File: config.mk
export PLATFORM = ihp-sg13g2
export DESIGN_NAME = af4_ipoh_arb8
export DESIGN_NICKNAME = d
export VERILOG_FILES = /design/src/rtl/af4_ipoh_pkg.sv /design/src/rtl/af4_ipoh_vote8.sv /design/src/rtl/af4_ipoh_arb8.sv
export SDC_FILE = /design/constraint.sdc
export NUM_CORES = 1
export LEC_CHECK = 0
export BUFFER_PORTS_ARGS = -buffer_cell sg13g2_buf_2
export CAP_MARGIN = 25
export CORE_MARGIN = 18
export CORE_UTILIZATION = 60
export DETAILED_ROUTE_END_ITERATION = 16
export PLACE_DENSITY = 0.85
export SLEW_MARGIN = 40
export SYNTH_ARGS = -nofsm -noshare
export SYNTH_HDL_FRONTEND = slang
export SYNTH_SLANG_ARGS = --single-unit
File: constraint.sdc
create_clock -name clk -period 2.2 [get_ports clk]
set_input_delay 0.44 -clock clk [delete_from_list [all_inputs] [get_ports clk]]
set_output_delay 0.44 -clock clk [all_outputs]
set_load 0.01 [all_outputs]
File: src/rtl/af4_ipoh_pkg.sv
// Shared encodings and constants for the af4_ipoh 8-port round-robin arbiter.
// The optional grant-hold timeout is enabled by defining AF4_IPOH_ARB8_TMO_EN.
package af4_ipoh_pkg;
   localparam int NPORT = 8;
   localparam int IDX_W = 3;

   typedef enum logic {
      ST_IDLE  = 1'b0,
      ST_GRANT = 1'b1
   } state_e;

   typedef struct packed {
      logic [NPORT-1:0] grant;
      logic [IDX_W-1:0] id;
      logic             vld;
   } gnt_t;

   function automatic logic [NPORT-1:0] idx2oh(input logic [IDX_W-1:0] idx);
      idx2oh      = '0;
      idx2oh[idx] = 1'b1;
   endfunction
endpackage

File: src/rtl/af4_ipoh_vote8.sv
// Rotating-priority winner search: first set req bit at prior, prior+1, ... with wrap.
module af4_ipoh_vote8
   import af4_ipoh_pkg::*;
(
   input  logic [NPORT-1:0] req,
   input  logic [IDX_W-1:0] prior,
   output logic [IDX_W-1:0] win,
   output logic             winval
);
   logic [NPORT-1:0] rot;
   logic [IDX_W-1:0] idx;

   // rot[i] is the request of the port i places after prior.
   always_comb begin
      rot    = '0;
      idx    = '0;
      win    = '0;
      winval = 1'b0;
      for (int i = 0; i < NPORT; i++) begin
         idx    = prior + IDX_W'(i);
         rot[i] = req[idx];
      end
      for (int i = NPORT-1; i >= 0; i--) begin
         if (rot[i]) begin
            win    = prior + IDX_W'(i);
            winval = 1'b1;
         end
      end
   end
endmodule

File: src/rtl/af4_ipoh_arb8.sv
// 8-port round-robin arbiter with registered one-hot grant and done/abort release.
// Define AF4_IPOH_ARB8_TMO_EN to add the TOMAX-cycle grant-hold timeout.
module af4_ipoh_arb8
   import af4_ipoh_pkg::*;
#(
   parameter int unsigned TOMAX = 8'd255,
   parameter int unsigned TOW   = 8
)(
   input  logic             clk,
   input  logic             rst,
   input  logic [NPORT-1:0] req,
   input  logic             done,
   output logic [NPORT-1:0] grant,
   output logic [IDX_W-1:0] gnt_id,
   output logic             gnt_vld,
   output logic             tmo
);
   if (TOMAX >= (64'd1 << TOW)) begin : g_bad_tomax
      $error("TOMAX does not fit in TOW bits");
   end

   state_e           state_q, state_d;
   logic [IDX_W-1:0] prior_q, prior_d;
   gnt_t             gnt_q, gnt_d;
   logic             tmo_q, tmo_d;
   logic [IDX_W-1:0] win;
   logic             winval;
   logic             usr_rel, to_hit, rel;

   af4_ipoh_vote8 u_vote (
      .req    (req),
      .prior  (prior_q),
      .win    (win),
      .winval (winval)
   );

   assign usr_rel = (state_q == ST_GRANT) && (done || !req[gnt_q.id]);
   assign rel     = usr_rel || to_hit;

`ifdef AF4_IPOH_ARB8_TMO_EN
   localparam logic [TOW-1:0] TO_LAST = TOW'(TOMAX - 1);
   logic [TOW-1:0] cnt_q, cnt_d;

   assign to_hit = (state_q == ST_GRANT) && (cnt_q == TO_LAST);
   // A holder's own done/abort wins over the timeout, so no tmo then.
   assign tmo_d  = to_hit && !usr_rel;

   always_comb begin
      cnt_d = cnt_q + 1'b1;
      if (state_q == ST_IDLE || rel) cnt_d = '0;
   end

   always_ff @(posedge clk or posedge rst) begin
      if (rst) cnt_q <= '0;
      else     cnt_q <= cnt_d;
   end
`else
   assign to_hit = 1'b0;
   assign tmo_d  = 1'b0;
`endif

   always_ff @(posedge clk or posedge rst) begin
      if (rst) state_q <= ST_IDLE;
      else     state_q <= state_d;
   end

   always_ff @(posedge clk or posedge rst) begin
      if (rst) begin
         prior_q <= '0;
         gnt_q   <= '0;
         tmo_q   <= 1'b0;
      end else begin
         prior_q <= prior_d;
         gnt_q   <= gnt_d;
         tmo_q   <= tmo_d;
      end
   end

   always_comb begin
      state_d = state_q;
      case (state_q)
         ST_IDLE:  if (winval) state_d = ST_GRANT;
         ST_GRANT: if (rel)    state_d = ST_IDLE;
         default:              state_d = ST_IDLE;
      endcase
   end

   // Released holder drops to lowest priority by moving prior just past it.
   always_comb begin
      prior_d = prior_q;
      gnt_d   = gnt_q;
      case (state_q)
         ST_IDLE: begin
            if (winval) begin
               gnt_d.grant = idx2oh(win);
               gnt_d.id    = win;
               gnt_d.vld   = 1'b1;
            end
         end
         ST_GRANT: begin
            if (rel) begin
               gnt_d   = '0;
               prior_d = gnt_q.id + 1'b1;
            end
         end
         default: gnt_d = '0;
      endcase
   end

   assign grant   = gnt_q.grant;
   assign gnt_id  = gnt_q.id;
   assign gnt_vld = gnt_q.vld;
   assign tmo     = tmo_q;
endmodule

# Word-level counts from Yosys, hierarchy flattened
# Index checks and enable logic that the tools add are counted.
# W data, S select, Z words.
# word_totals
ff_bits,16
in_bits,11
output_inout_bits,13
wordCells,75
# op_classes
n_addsub,8
magnitude_cmp,11
eq_ne,2
mux,42
bitwise_logic,1
reduce_logical,6
# ops
operator,n
$lt A3 B4 Y1 const B,10
$bmux W1 S3,9
$mux W12,2
$mux W3,8
$pmux W12 S2,1
$mux W1,20
$add A3 B3 Y3 const B,4
$add A3 B1 Y3 const B,2
$add A3 B2 Y3 const B,2
$ne A2 B1 Y1 const B,2
$reduce_and A2 Y1,2
$demux W1 S3,1
$ge A3 B1 Y1 const B,1
$logic_and A1 B1 Y1,2
$pmux W1 S2,1
$logic_not A1 Y1,1
$logic_or A1 B1 Y1,1
$not A1 Y1,1

# Depth between registers and ports, before layout
# Gate-level depths: netlist of the first run.
# depth
ltp_word,17
ltp_mapped,11
depth_no_buf,8

# Modules after synthesis
# A second synthesis of the first run with hierarchy kept.
# unflattened
cells_unflattened,223
area_unflattened_um2,3325.7
# by_module_without_submodules
mod,instances,cells_each,area_per_inst_um2,seq_area_each_um2
af4_ipoh_vote8,1,132,1763.5,0.0
af4_ipoh_arb8,1,91,1562.2,783.8

# Least setup slack after synthesis of the first run
# OpenSTA, ideal clock, no wires.
# synth_timing
path_type,input port to flip-flop
from,in req[0]
to,"reg gnt_q, in the netlist grant[7]"
setup_ps,117
arrival_time_ps,1562
required_time_ps,2083
slack_ps,522
stages,10
path_buffers,2
cell_sequence,buf_2 > mux4_1 > inv_1 > mux2_1 > a21oi_1 > o21ai_1 > mux2_1 > buf_8 > nor4_2 > a21o_1
# synth_between
elab_chain_len,16
elab_cells_between_ends,47
cone_classes,order compare: 2; eq/ne: 2; mux: 38; reduce/logical: 5
# synth_lines
item,line,source
start: declaration,af4_ipoh_arb8.sv:11,"input logic [NPORT-1:0] req,"
$bmux W1 S3,af4_ipoh_vote8.sv:21,rot[i] = req[idx];
$mux W1 (not written as such),af4_ipoh_vote8.sv:21,
$mux W3 (8 in series),af4_ipoh_vote8.sv:24,if (rot[i]) begin
$lt A3 B4 Y1 (not written as such) or $ge A3 B1 Y1 (tied branches),af4_ipoh_pkg.sv:20,idx2oh[idx] = 1'b1;
$logic_and A1 B1 Y1 (not written as such),af4_ipoh_pkg.sv:20,
$mux W1 (not written as such),af4_ipoh_pkg.sv:20,
$demux W1 S3,af4_ipoh_pkg.sv:20,
$mux W12,af4_ipoh_arb8.sv:94,if (winval) begin
$pmux W12 S2,af4_ipoh_arb8.sv:92,case (state_q)
end signal: assignment,af4_ipoh_arb8.sv:74,gnt_q <= gnt_d;
end: declaration,af4_ipoh_arb8.sv:24,"gnt_t gnt_q, gnt_d;"
# Parallel ways exist; a longest one is shown, timed or not. The select of a mux whose other input is x is not followed.
# A chain may end at the register's enable or synchronous reset.

# Worst setup path in the final report of the first run
# layout_timing
from,reg prior_q[0]
to,"reg gnt_q, in the netlist grant[5]"
# layout_between
elab_chain_len,17
elab_cells_between_ends,48
cone_classes,add/sub: 7; order compare: 2; eq/ne: 1; mux: 36; reduce/logical: 2
# layout_lines
item,line,source
start: declaration,af4_ipoh_arb8.sv:23,"logic [IDX_W-1:0] prior_q, prior_d;"
start signal: assignment,af4_ipoh_arb8.sv:73,prior_q <= prior_d;
$add A3 B3 Y3,"af4_ipoh_vote8.sv:20, af4_ipoh_vote8.sv:25",
$bmux W1 S3,af4_ipoh_vote8.sv:21,
$mux W1 (not written as such),af4_ipoh_vote8.sv:21,
$mux W3 (8 in series),af4_ipoh_vote8.sv:24,
$lt A3 B4 Y1 (not written as such) or $ge A3 B1 Y1 (tied branches),af4_ipoh_pkg.sv:20,
$logic_and A1 B1 Y1 (not written as such),af4_ipoh_pkg.sv:20,
$mux W1 (not written as such),af4_ipoh_pkg.sv:20,
$demux W1 S3,af4_ipoh_pkg.sv:20,
$mux W12,af4_ipoh_arb8.sv:94,
$pmux W12 S2,af4_ipoh_arb8.sv:92,
# Parallel ways exist; a longest one is shown, timed or not. The select of a mux whose other input is x is not followed.

==> results of run 1 <==
==> per-stage QoR <==
stage	std cells	hold slack, ps	power (mW)	area (um^2)
floorplan	200	287	1.78	3220
detailed placement	226	280	1.86	3210
finish	231	291	2.00	3280
global route	231	304	2.14	3280
global placement	226	276	1.84	3210
CTS	231	293	2.00	3280
==> area by class of cell <==
cell class	count	area [um^2]
Clock buffer	5	72.6
Sequential cell	16	784
Timing Repair Buffer	47	386
Inverter	10	61.7
Fill cell	273	1960
Tie cell	1	7.26
Multi-Input combinational cell	152	1970
==> flip-flops by register name, summed over array words and instances, names as in the netlist <==
signal   count
prior_q      3
grant        8
gnt_vld      1
state_q      1
gnt_id       3
==> final timing paths <==
path / start / to / cells past startpoint
max: prior_q[0]$_DFFE_PP0P_ / grant[5]$_DFFE_PP0P_ / 10
max reg2reg: prior_q[0]$_DFFE_PP0P_ / grant[5]$_DFFE_PP0P_ / 10
min in group asynchronous: rst / gnt_id[0]$_DFFE_PP0P_ / 2
min: grant[5]$_DFFE_PP0P_ / grant[5]$_DFFE_PP0P_ / 2
max in group asynchronous: rst / grant[2]$_DFFE_PP0P_ / 3
min reg2reg: grant[5]$_DFFE_PP0P_ / grant[5]$_DFFE_PP0P_ / 2
==> power by group through the flow <==
stage | clock network, mW | logic (mW) | registers (mW)
2_1_floorplan | 0 | 1.18 | 0.602
5_1_grt | 0.156 | 1.34 | 0.647
3_5_place_dp | 0 | 1.22 | 0.638
3_3_place_gp | 0 | 1.20 | 0.636
4_1_cts | 0.142 | 1.22 | 0.635
6_report | 0.139 | 1.23 | 0.636
==> placed cells by master, fill, tap and decap left out <==
cell type  instances
and2_1             7
or2_1              5
mux4_1            12
inv_4              1
xnor2_1            3
mux2_2             4
nand2b_2           1
nand4_1            1
a21o_1             7
nand3b_1           1
o21ai_1           18
nor2_1            12
dfrbpq_1          16
nor2b_1            8
nand2b_1           8
nor2_2             2
nor3_1             6
buf_1             22
xor2_1             2
nand2_1           15
and2_2             1
a21oi_1            7
a21oi_2            1
a221oi_1           3
mux2_1            13
nor4_2             1
buf_2             25
a21o_2             1
nor4_1             5
buf_4              5
a22oi_1            5
inv_2              1
tielo              1
inv_1              8
or4_1              1
nand3_1            2
==> worst min-delay path, cell delays in order, from the launching register on <==
cell,delay (ps)
dfrbpq_1,180
nand2_1,40
o21ai_1,40
==> metal layers <==
metal | routed length [um] | up-vias | GRT usage
Metal1 | - | 793 | -
Metal2 | 3000 | 672 | 0.189
Metal3 | 2350 | 50 | 0.0966
Metal4 | 289 | 0 | 0.00201
Metal5 | 0 | - | 0
==> cells by family after synthesis <==
| family | after synthesis | synth area share |
|---|---|---|
| buffers and inverters | 31 | 0.142 |
| xor gates and xnor gates | 5 | 0.0225 |
| DFF | 16 | 0.243 |
| and+or+nand+nor | 76 | 0.212 |
| other | 1 | 0.00225 |
| muxes | 29 | 0.240 |
| AOI/OAI and AO/OA | 42 | 0.137 |
==> run summary, run 1 <==
normalized max-slew margin -> 0.905
total iterations of the first detailed-routing run -> 4
post-route core utilization -> 0.627
vias per inst -> 6.56
routed via count -> 1515
skew final -> 0.891 ps
Int Power -> 1.28 mW
aggregate global-route resource usage -> 0.0687
total negative slack -> 0 ps
last weighted congestion value of the routability-driven placer -> 0.480
number of global-route vias before repair -> 1522
transition at the pin with the smallest max-transition slack -> 238 ps
number of maximum-capacitance constraint violations -> 0
clock tree buffer depth -> 2
switching power as a share of total power -> 0.361
Die Span Y -> 109 um
proportion of layout cells with a drive suffix above 1 -> 0.186
overall overflow remaining after global route -> 0
switching component of the power -> 0.722 mW
Buffers on Ports -> 22
reported leakage power -> 140 nW
Num CTS Buffers -> 5
hold crit path type -> flop to flop
max frequency -> 516 MHz
die outline width -> 109 um
pins over their fanout limit -> 0
first-pass GRT wire length -> 9550 um
Post-Syn Nets -> 211
core footprint -> 0.00524 mm^2
time the worst path needs with I/O delays and setup -> 1940 ps
type of element launching the critical path -> flop
initial antenna violation count -> 0
Routed Wire Length -> 5640 um
result of the run -> finished clean
CTS hold repair buffers -> 0
Clock transition at path regs -> 30 ps
FF+latch count, synth -> 16
number of pins with negative max-slew slack in the final report -> 0
critical path buffer and inverter count -> 3
setup repair after global routing missed its margin -> no
diodes inserted -> 0
post-route ant nets -> 0
Yosys warning count -> 1
I/O pin cnt -> 24
maximum number of pins on one net before global-route repair -> 9
most frequent cell after synthesis -> o21ai_1
cell row count -> 19
Starting DRT DRC Count -> 89
final HPWL from detailed placement -> 4570 um
Mapped Cells -> 200
Synth top cells by count -> 18 x o21ai_1, 16 x dfrbpq_1, 15 x nand2_1, 13 x mux2_1
routed length per placed instance -> 24.4 um
Period Utilization, post-route -> 0.880
initial core utilization -> 0.615
Post-Synthesis Cell Area -> 0.00322 mm^2
required time reported for the critical path endpoint -> 2250 ps
clock tree from TritonCTS -> done
PD cells -> 609 mW/mm^2
sequential element share of the synthesized area -> 0.243
Final Worst Setup Slack -> 263 ps
peak supply drop -> 5210 uV
worst skew pair latency -> 180 ps
DRC violation count after routing -> 0
clock share of power -> 0.070
CTS Root Buffer Type -> buf_4
sequential share of power -> 0.318
flop2flop setup slack -> 260 ps
minimum setup slack after placement -> 263 ps
final setup violation count -> 0
slowest CP cell -> dfrbpq_1
Avg Synthesized Cell Area -> 16.1 um^2
count of unique library cells instantiated by Yosys -> 38
Total Nets Final -> 244
tapcell count -> 0
Syn-to-layout area delta -> 1.97%
crit-path max cell delay -> 320 ps
cell breakdown of the critical path -> buf_2 -> mux4_1 -> inv_1 -> mux2_1 -> a21oi_1 -> o21ai_1 -> mux2_1 -> buf_1 -> or2_1 -> o21ai_1
worst-path maximum fanout -> 8
Critical Path End Type -> flop
relative contribution of combinational cells to total power -> 0.613
buffers inserted during post-CTS setup optimization -> 0
Die Footprint -> 0.0119 mm^2
total of cells resized after clock tree synthesis -> 0
Post-synth top flop -> dfrbpq_1
post-synth top area share -> 0.243
critical path's top delay family -> multiplexers
main area contributors after synthesis -> dfrbpq_1 24%, mux4_1 14%, mux2_1 7.3%
clk sinks -> 16
count of final hold-check violations -> 0
cell taking the most area after synthesis -> dfrbpq_1
Arrival @ worst endpoint -> 1990 ps
critical path start-end classification -> flop to flop
Max H-tree Level -> 2
(Power assumes the default switching activity.)
==> run 2: changes to the inputs <==
--- a/config.mk
+++ b/config.mk
@@ -11,6 +11,7 @@
 export CORE_UTILIZATION = 60
 export DETAILED_ROUTE_END_ITERATION = 16
 export PLACE_DENSITY = 0.85
+export SKIP_CTS_REPAIR_TIMING = 1
 export SLEW_MARGIN = 40
 export SYNTH_ARGS = -nofsm -noshare
 export SYNTH_HDL_FRONTEND = slang
==> constraint.sdc (replaced) <==
create_clock -name clk -period 2.2 [get_ports clk]
set_input_delay 0.11 -clock clk [delete_from_list [all_inputs] [get_ports clk]]
set_output_delay 0.11 -clock clk [all_outputs]
set_load 0.01 [all_outputs]
==> run 2 against run 1 <==
Against the previous run:
- highest routed layer is now Metal5
- critical path depth is 1 lower
- critical endpoint is now grant[6]$_DFFE_PP0P_
- fmax decreased by 0.22%
- clock power increased by 6%
==> run summary, run 2 (synthesis gave the netlist of run 1 again) <==
result of the run -> finished clean (unchanged)
post-placement cell count -> 225 (was 226)
DRT Metal2 WL -> 3040 um (was 3000 um)
total iterations of the first detailed-routing run -> 4 (unchanged)
PD cells -> 623 mW/mm^2 (was 609 mW/mm^2)
post-route core utilization -> 0.628 (was 0.627)
pins over their fanout limit -> 0 (unchanged)
required time reported for the critical path endpoint -> 2260 ps (was 2250 ps)
first-pass GRT wire length -> 10100 um (was 9550 um)
Routed Wire Length -> 6050 um (was 5640 um)
Starting DRT DRC Count -> 198 (was 89)
CTS Root Buffer Type -> buf_4 (unchanged)
I/O pin cnt -> 24 (unchanged)
power consumption -> 2.05 mW (was 2.00 mW)
vias per inst -> 7.06 (was 6.56)
critical path start-end classification -> flop to flop (unchanged)
relative contribution of combinational cells to total power -> 0.623 (was 0.613)
sequential share of power -> 0.305 (was 0.318)
number of global-route vias before repair -> 1517 (was 1522)
Arrival @ worst endpoint -> 2000 ps (was 1990 ps)
total negative slack -> 0 ps (unchanged)
aggregate global-route resource usage -> 0.0739 (was 0.0687)
number of flip-flops under the largest register name -> 8 (unchanged)
Final Worst Setup Slack -> 259 ps (was 263 ps)
Max H-tree Level -> 2 (unchanged)
number of maximum-capacitance constraint violations -> 0 (unchanged)
Syn-to-layout area delta -> 2.20% (was 1.97%)
tapcell count -> 0 (unchanged)
most frequent standard cell in the layout excluding fill and tap cells -> buf_2 (unchanged)
switching component of the power -> 0.759 mW (was 0.722 mW)
DRC violation count after routing -> 0 (unchanged)
Period Utilization, post-route -> 0.882 (was 0.880)
diodes inserted -> 0 (unchanged)
routed length per placed instance -> 26.3 um (was 24.4 um)
Critical Path End Type -> flop (unchanged)
cell row count -> 19 (unchanged)
cell breakdown of the critical path -> buf_1 -> mux4_1 -> nor2_1 -> mux2_1 -> a21oi_1 -> or4_1 -> a21o_2 -> nor2_2 -> a21o_1 (was buf_2 -> mux4_1 -> inv_1 -> mux2_1 -> a21oi_1 -> o21ai_1 -> mux2_1 -> buf_1 -> or2_1 -> o21ai_1)
Num CTS Buffers -> 5 (unchanged)
transition at the pin with the smallest max-transition slack -> 227 ps (was 238 ps)
proportion of layout cells with a drive suffix above 1 -> 0.187 (was 0.186)
area occupied by multi-input gates -> 0.00197 mm^2 (unchanged)
final setup violation count -> 0 (unchanged)
clock tree from TritonCTS -> done (unchanged)
normalized max-slew margin -> 0.909 (was 0.905)
number of pins with negative max-slew slack in the final report -> 0 (unchanged)
crit-path max cell delay -> 360 ps (was 320 ps)
fill cell total of the finished layout -> 277 (was 273)
last weighted congestion value of the routability-driven placer -> 0.480 (about the same)
clk sinks -> 16 (unchanged)
hold slack -> 161 ps (was 291 ps)
final HPWL from detailed placement -> 4830 um (was 4570 um)
Clock transition at path regs -> 40 ps (was 30 ps)
post-route ant nets -> 0 (unchanged)
slowest CP cell -> mux4_1 (was dfrbpq_1)
Total Nets Final -> 243 (was 244)
max frequency -> 515 MHz (was 516 MHz)
Die Span Y -> 109 um (unchanged)
peak supply drop -> 4600 uV (was 5210 uV)
Metal4 routed WL -> 490 um (was 289 um)
time the worst path needs with I/O delays and setup -> 1940 ps (about the same)
core footprint -> 0.00524 mm^2 (unchanged)
skew final -> 8.14 ps (was 0.891 ps)
Die Footprint -> 0.0119 mm^2 (unchanged)
maximum number of pins on one net before global-route repair -> 9 (unchanged)
area taken by flip-flops and latches -> 784 um^2 (unchanged)
Post-Place Cell Area -> 0.00322 mm^2 (was 0.00321 mm^2)
worst skew pair latency -> 180 ps (about the same)
clock share of power -> 0.072 (was 0.070)
routed wl Metal3 -> 2500 um (was 2350 um)
minimum setup slack after placement -> 299 ps (was 263 ps)
setup repair after global routing missed its margin -> no (unchanged)
clock tree buffer depth -> 2 (unchanged)
count of final hold-check violations -> 0 (unchanged)
initial antenna violation count -> 0 (unchanged)
commonest cells after routing, fill and taps aside -> 24 x buf_2, 21 x buf_1, 18 x o21ai_1, 16 x dfrbpq_1, 15 x nand2_1 (was 25 x buf_2, 22 x buf_1, 18 x o21ai_1, 16 x dfrbpq_1, 15 x nand2_1)
overall overflow remaining after global route -> 0 (unchanged)
reported leakage power -> 140 nW (about the same)
hold crit path type -> primary input to flop (was flop to flop)
Buffers on Ports -> 22 (unchanged)
non-filler cells, final -> 230 (was 231)
type of element launching the critical path -> flop (unchanged)
initial core utilization -> 0.615 (unchanged)
switching power as a share of total power -> 0.371 (was 0.361)
die outline width -> 109 um (unchanged)
summed area of non-filler cells in the final layout -> 0.00329 mm^2 (was 0.00328 mm^2)
routed via count -> 1623 (was 1515)
worst-path maximum fanout -> 7 (was 8)
Int Power -> 1.29 mW (was 1.28 mW)
-- run 2: cell count changes in the layout (fill, tap and decap cells not counted), sizes merged --
cell / delta
buf: -1
-- run 2: worst paths after layout --
check | cells after the start | startpoint | slack, ps | end
worst max-delay path | 9 | prior_q[0]$_DFFE_PP0P_ | 260 | grant[6]$_DFFE_PP0P_
worst min-delay path | 3 | done | 160 | state_q$_DFF_PP0_
worst max register to register | 9 | prior_q[0]$_DFFE_PP0P_ | 260 | grant[6]$_DFFE_PP0P_
worst min register to register | 2 | grant[4]$_DFFE_PP0P_ | 290 | grant[4]$_DFFE_PP0P_
max in group asynchronous | 3 | rst | 1750 | grant[0]$_DFFE_PP0P_
min in group asynchronous | 2 | rst | 180 | gnt_id[1]$_DFFE_PP0P_
-- run 2: area by class of cell --
type	instances	area share
clock buffer	5	0.0221
inverter	10	0.0187
multi-input combinational	152	0.599
sequential	16	0.238
tie	1	0.00221
timing repair buffer	46	0.120
-- run 2: power groups by stage --
stage	clock, mW	combinational [mW]	sequential (mW)
after floorplan	0	1.18	0.602
after global placement	0	1.22	0.628
after detailed placement	0	1.26	0.629
after CTS	0.151	1.27	0.625
after global routing	0.166	1.39	0.635
final	0.148	1.28	0.625
-- run 2: worst max-delay path, delay by kind of cell (launching register included) --
kind / cells / cell delay (ps)
buf+inv: 1 / 220
mux: 2 / 510
simple gates: 3 / 460
compound gates: 3 / 380
flops: 1 / 250
-- run 2: per-layer routing --
layer | track usage | vias up | part of all wire
Metal4 | 0 | 2 | 0.081
Metal3 | 0.103 | 90 | 0.41
Metal1 | - | 792 | -
Metal2 | 0.207 | 739 | 0.50
Metal5 | 0 | - | 0.0040
==> run 3: changes to the inputs <==
--- a/config.mk
+++ b/config.mk
@@ -11,6 +11,7 @@
 export CORE_UTILIZATION = 60
 export DETAILED_ROUTE_END_ITERATION = 16
 export PLACE_DENSITY = 0.85
+export REMOVE_ABC_BUFFERS = 1
 export SKIP_CTS_REPAIR_TIMING = 1
 export SLEW_MARGIN = 40
 export SYNTH_ARGS = -nofsm -noshare
==> run 3 against run 2 <==
Against the previous run:
- final cell count increased by 1.7%
- register-to-register slack got worse by 80 ps
- largest power group unchanged
- clock-buffer cell count unchanged
- die area unchanged
- global-route usage about the same
==> run summary, run 3 (synthesis gave the netlist of run 1 again) <==
Max H-tree Level -> 2 (unchanged)
routed length per placed instance -> 26.9 um (was 26.3 um)
transition at the pin with the smallest max-transition slack -> 234 ps (was 227 ps)
required time reported for the critical path endpoint -> 2250 ps (was 2260 ps)
Hold Path Origin -> done (unchanged)
critical path's top delay family -> buffers and inverters (was multiplexers)
Total Nets Final -> 247 (was 243)
initial antenna violation count -> 0 (unchanged)
reported leakage power -> 137 nW (was 140 nW)
hold crit path type -> primary input to flop (unchanged)
number of maximum-capacitance constraint violations -> 0 (unchanged)
peak supply drop -> 3900 uV (was 4600 uV)
cell row count -> 19 (unchanged)
most frequent standard cell in the layout excluding fill and tap cells -> buf_2 (unchanged)
clock tree from TritonCTS -> done (unchanged)
Buffers on Ports -> 22 (unchanged)
non-filler cells, final -> 234 (was 230)
Period Utilization, post-route -> 0.919 (was 0.882)
slowest CP cell -> dfrbpq_1 (was mux4_1)
maximum number of pins on one net before global-route repair -> 9 (unchanged)
clock tree buffer depth -> 2 (unchanged)
DRC violation count after routing -> 0 (unchanged)
initial core utilization -> 0.615 (unchanged)
CTS Root Buffer Type -> buf_4 (unchanged)
result of the run -> finished clean (unchanged)
I/O pin cnt -> 24 (unchanged)
Arrival @ worst endpoint -> 2070 ps (was 2000 ps)
Syn-to-layout area delta -> 2.87% (was 2.20%)
pins over their fanout limit -> 0 (unchanged)
crit-path max cell delay -> 290 ps (was 360 ps)
number of pins with negative max-slew slack in the final report -> 0 (unchanged)
Setup crit start -> prior_q[1]$_DFFE_PP0P_ (was prior_q[0]$_DFFE_PP0P_)
die outline width -> 109 um (unchanged)
diodes inserted -> 0 (unchanged)
last weighted congestion value of the routability-driven placer -> 0.468 (was 0.480)
critical path start-end classification -> flop to flop (unchanged)
tapcell count -> 0 (unchanged)
aggregate global-route resource usage -> 0.0736 (was 0.0739)
number of flip-flops under the largest register name -> 8 (unchanged)
Num CTS Buffers -> 5 (unchanged)
count of final hold-check violations -> 0 (unchanged)
proportion of layout cells with a drive suffix above 1 -> 0.188 (was 0.187)
skew final -> 4.68 ps (was 8.14 ps)
Clock transition at path regs -> 40 ps (about the same)
post-route ant nets -> 0 (unchanged)
type of element launching the critical path -> flop (unchanged)
commonest cells after routing, fill and taps aside -> 25 x buf_2, 24 x buf_1, 18 x o21ai_1, 16 x dfrbpq_1, 15 x nand2_1 (was 24 x buf_2, 21 x buf_1, 18 x o21ai_1, 16 x dfrbpq_1, 15 x nand2_1)
worst skew pair latency -> 180 ps (about the same)
vias per inst -> 7.02 (was 7.06)
first-pass GRT wire length -> 10000 um (was 10100 um)
max frequency -> 495 MHz (was 515 MHz)
final setup violation count -> 0 (unchanged)
PD cells -> 628 mW/mm^2 (was 623 mW/mm^2)
clk sinks -> 16 (unchanged)
Reg-to-Reg Start -> prior_q[1]$_DFFE_PP0P_ (was prior_q[0]$_DFFE_PP0P_)
overall overflow remaining after global route -> 0 (unchanged)
Die Span Y -> 109 um (unchanged)
critical path buffer and inverter count -> 4 (was 1)
Die Footprint -> 0.0119 mm^2 (unchanged)
total iterations of the first detailed-routing run -> 4 (unchanged)
cell breakdown of the critical path -> buf_4 -> buf_1 -> mux4_1 -> inv_1 -> mux2_1 -> a21oi_1 -> o21ai_1 -> mux2_1 -> buf_1 -> or2_1 -> o21ai_1 (was buf_1 -> mux4_1 -> nor2_1 -> mux2_1 -> a21oi_1 -> or4_1 -> a21o_2 -> nor2_2 -> a21o_1)
total negative slack -> 0 ps (unchanged)
core footprint -> 0.00524 mm^2 (unchanged)
setup repair after global routing missed its margin -> no (unchanged)
routed via count -> 1643 (was 1623)
Critical Path End Type -> flop (unchanged)
final HPWL from detailed placement -> 5090 um (was 4830 um)
Routed Wire Length -> 6300 um (was 6050 um)
post-placement cell count -> 229 (was 225)
worst-path maximum fanout -> 8 (was 7)
flop2flop setup slack -> 180 ps (was 260 ps)
Starting DRT DRC Count -> 159 (was 198)
normalized max-slew margin -> 0.907 (was 0.909)
post-route core utilization -> 0.632 (was 0.628)
time the worst path needs with I/O delays and setup -> 2020 ps (was 1940 ps)
number of global-route vias before repair -> 1560 (was 1517)
run 3: cell types whose count changed in the layout (fill, tap and decap cells not counted):
cell	previous run	this run
buf_4	5	6
buf_2	24	25
buf_1	21	24
buf_8	1	0
run 3: stage by stage:
| step | power [mW] | hold slack (ps) | setup WS, ps | cell area (um^2) |
|---|---|---|---|---|
| floorplan | 1.58 | 256 | 332 | 2830 |
| global placement | 1.86 | 271 | 395 | 3240 |
| detailed placement | 1.91 | 280 | 252 | 3240 |
| CTS | 2.07 | 140 | 213 | 3310 |
| global route | 2.21 | 139 | 62.3 | 3310 |
| finish | 2.08 | 150 | 178 | 3310 |
run 3: layer usage:
layer / GRT usage / up-vias / wire length [um]
Metal3: 0.104 / 93 / 2560
Metal5: 0 / - / 0
Metal2: 0.204 / 752 / 3390
Metal4: 0.000402 / 0 / 363
Metal1: - / 798 / -
run 3: final timing paths:
| path | to | depth (start not counted) |
|---|---|---|
| worst max register to register | grant[5]$_DFFE_PP0P_ | 11 |
| worst min register to register | grant[1]$_DFFE_PP0P_ | 2 |
| worst max-delay path | grant[5]$_DFFE_PP0P_ | 11 |
| min in group asynchronous | gnt_id[0]$_DFFE_PP0P_ | 2 |
| max in group asynchronous | grant[0]$_DFFE_PP0P_ | 3 |
| worst min-delay path | state_q$_DFF_PP0_ | 3 |
run 3: final cells by class:
class | count | area [um^2]
multi-input combinational | 152 | 1970
inverter | 10 | 61.7
timing repair buffer | 50 | 415
sequential | 16 | 784
clock buffer | 5 | 72.6
tie | 1 | 7.26
fill | 279 | 1930
run 3: power breakdown:
part           internal, mW  switching (mW)
clock                0.0830          0.0629
combinational         0.664           0.645
sequential            0.545          0.0808
run 3: tightest hold or removal path: cells and delay by family:
kind / cells / cell delay, ps
buffers and inverters: 1 / 60
AND/OR/NAND/NOR: 2 / 130
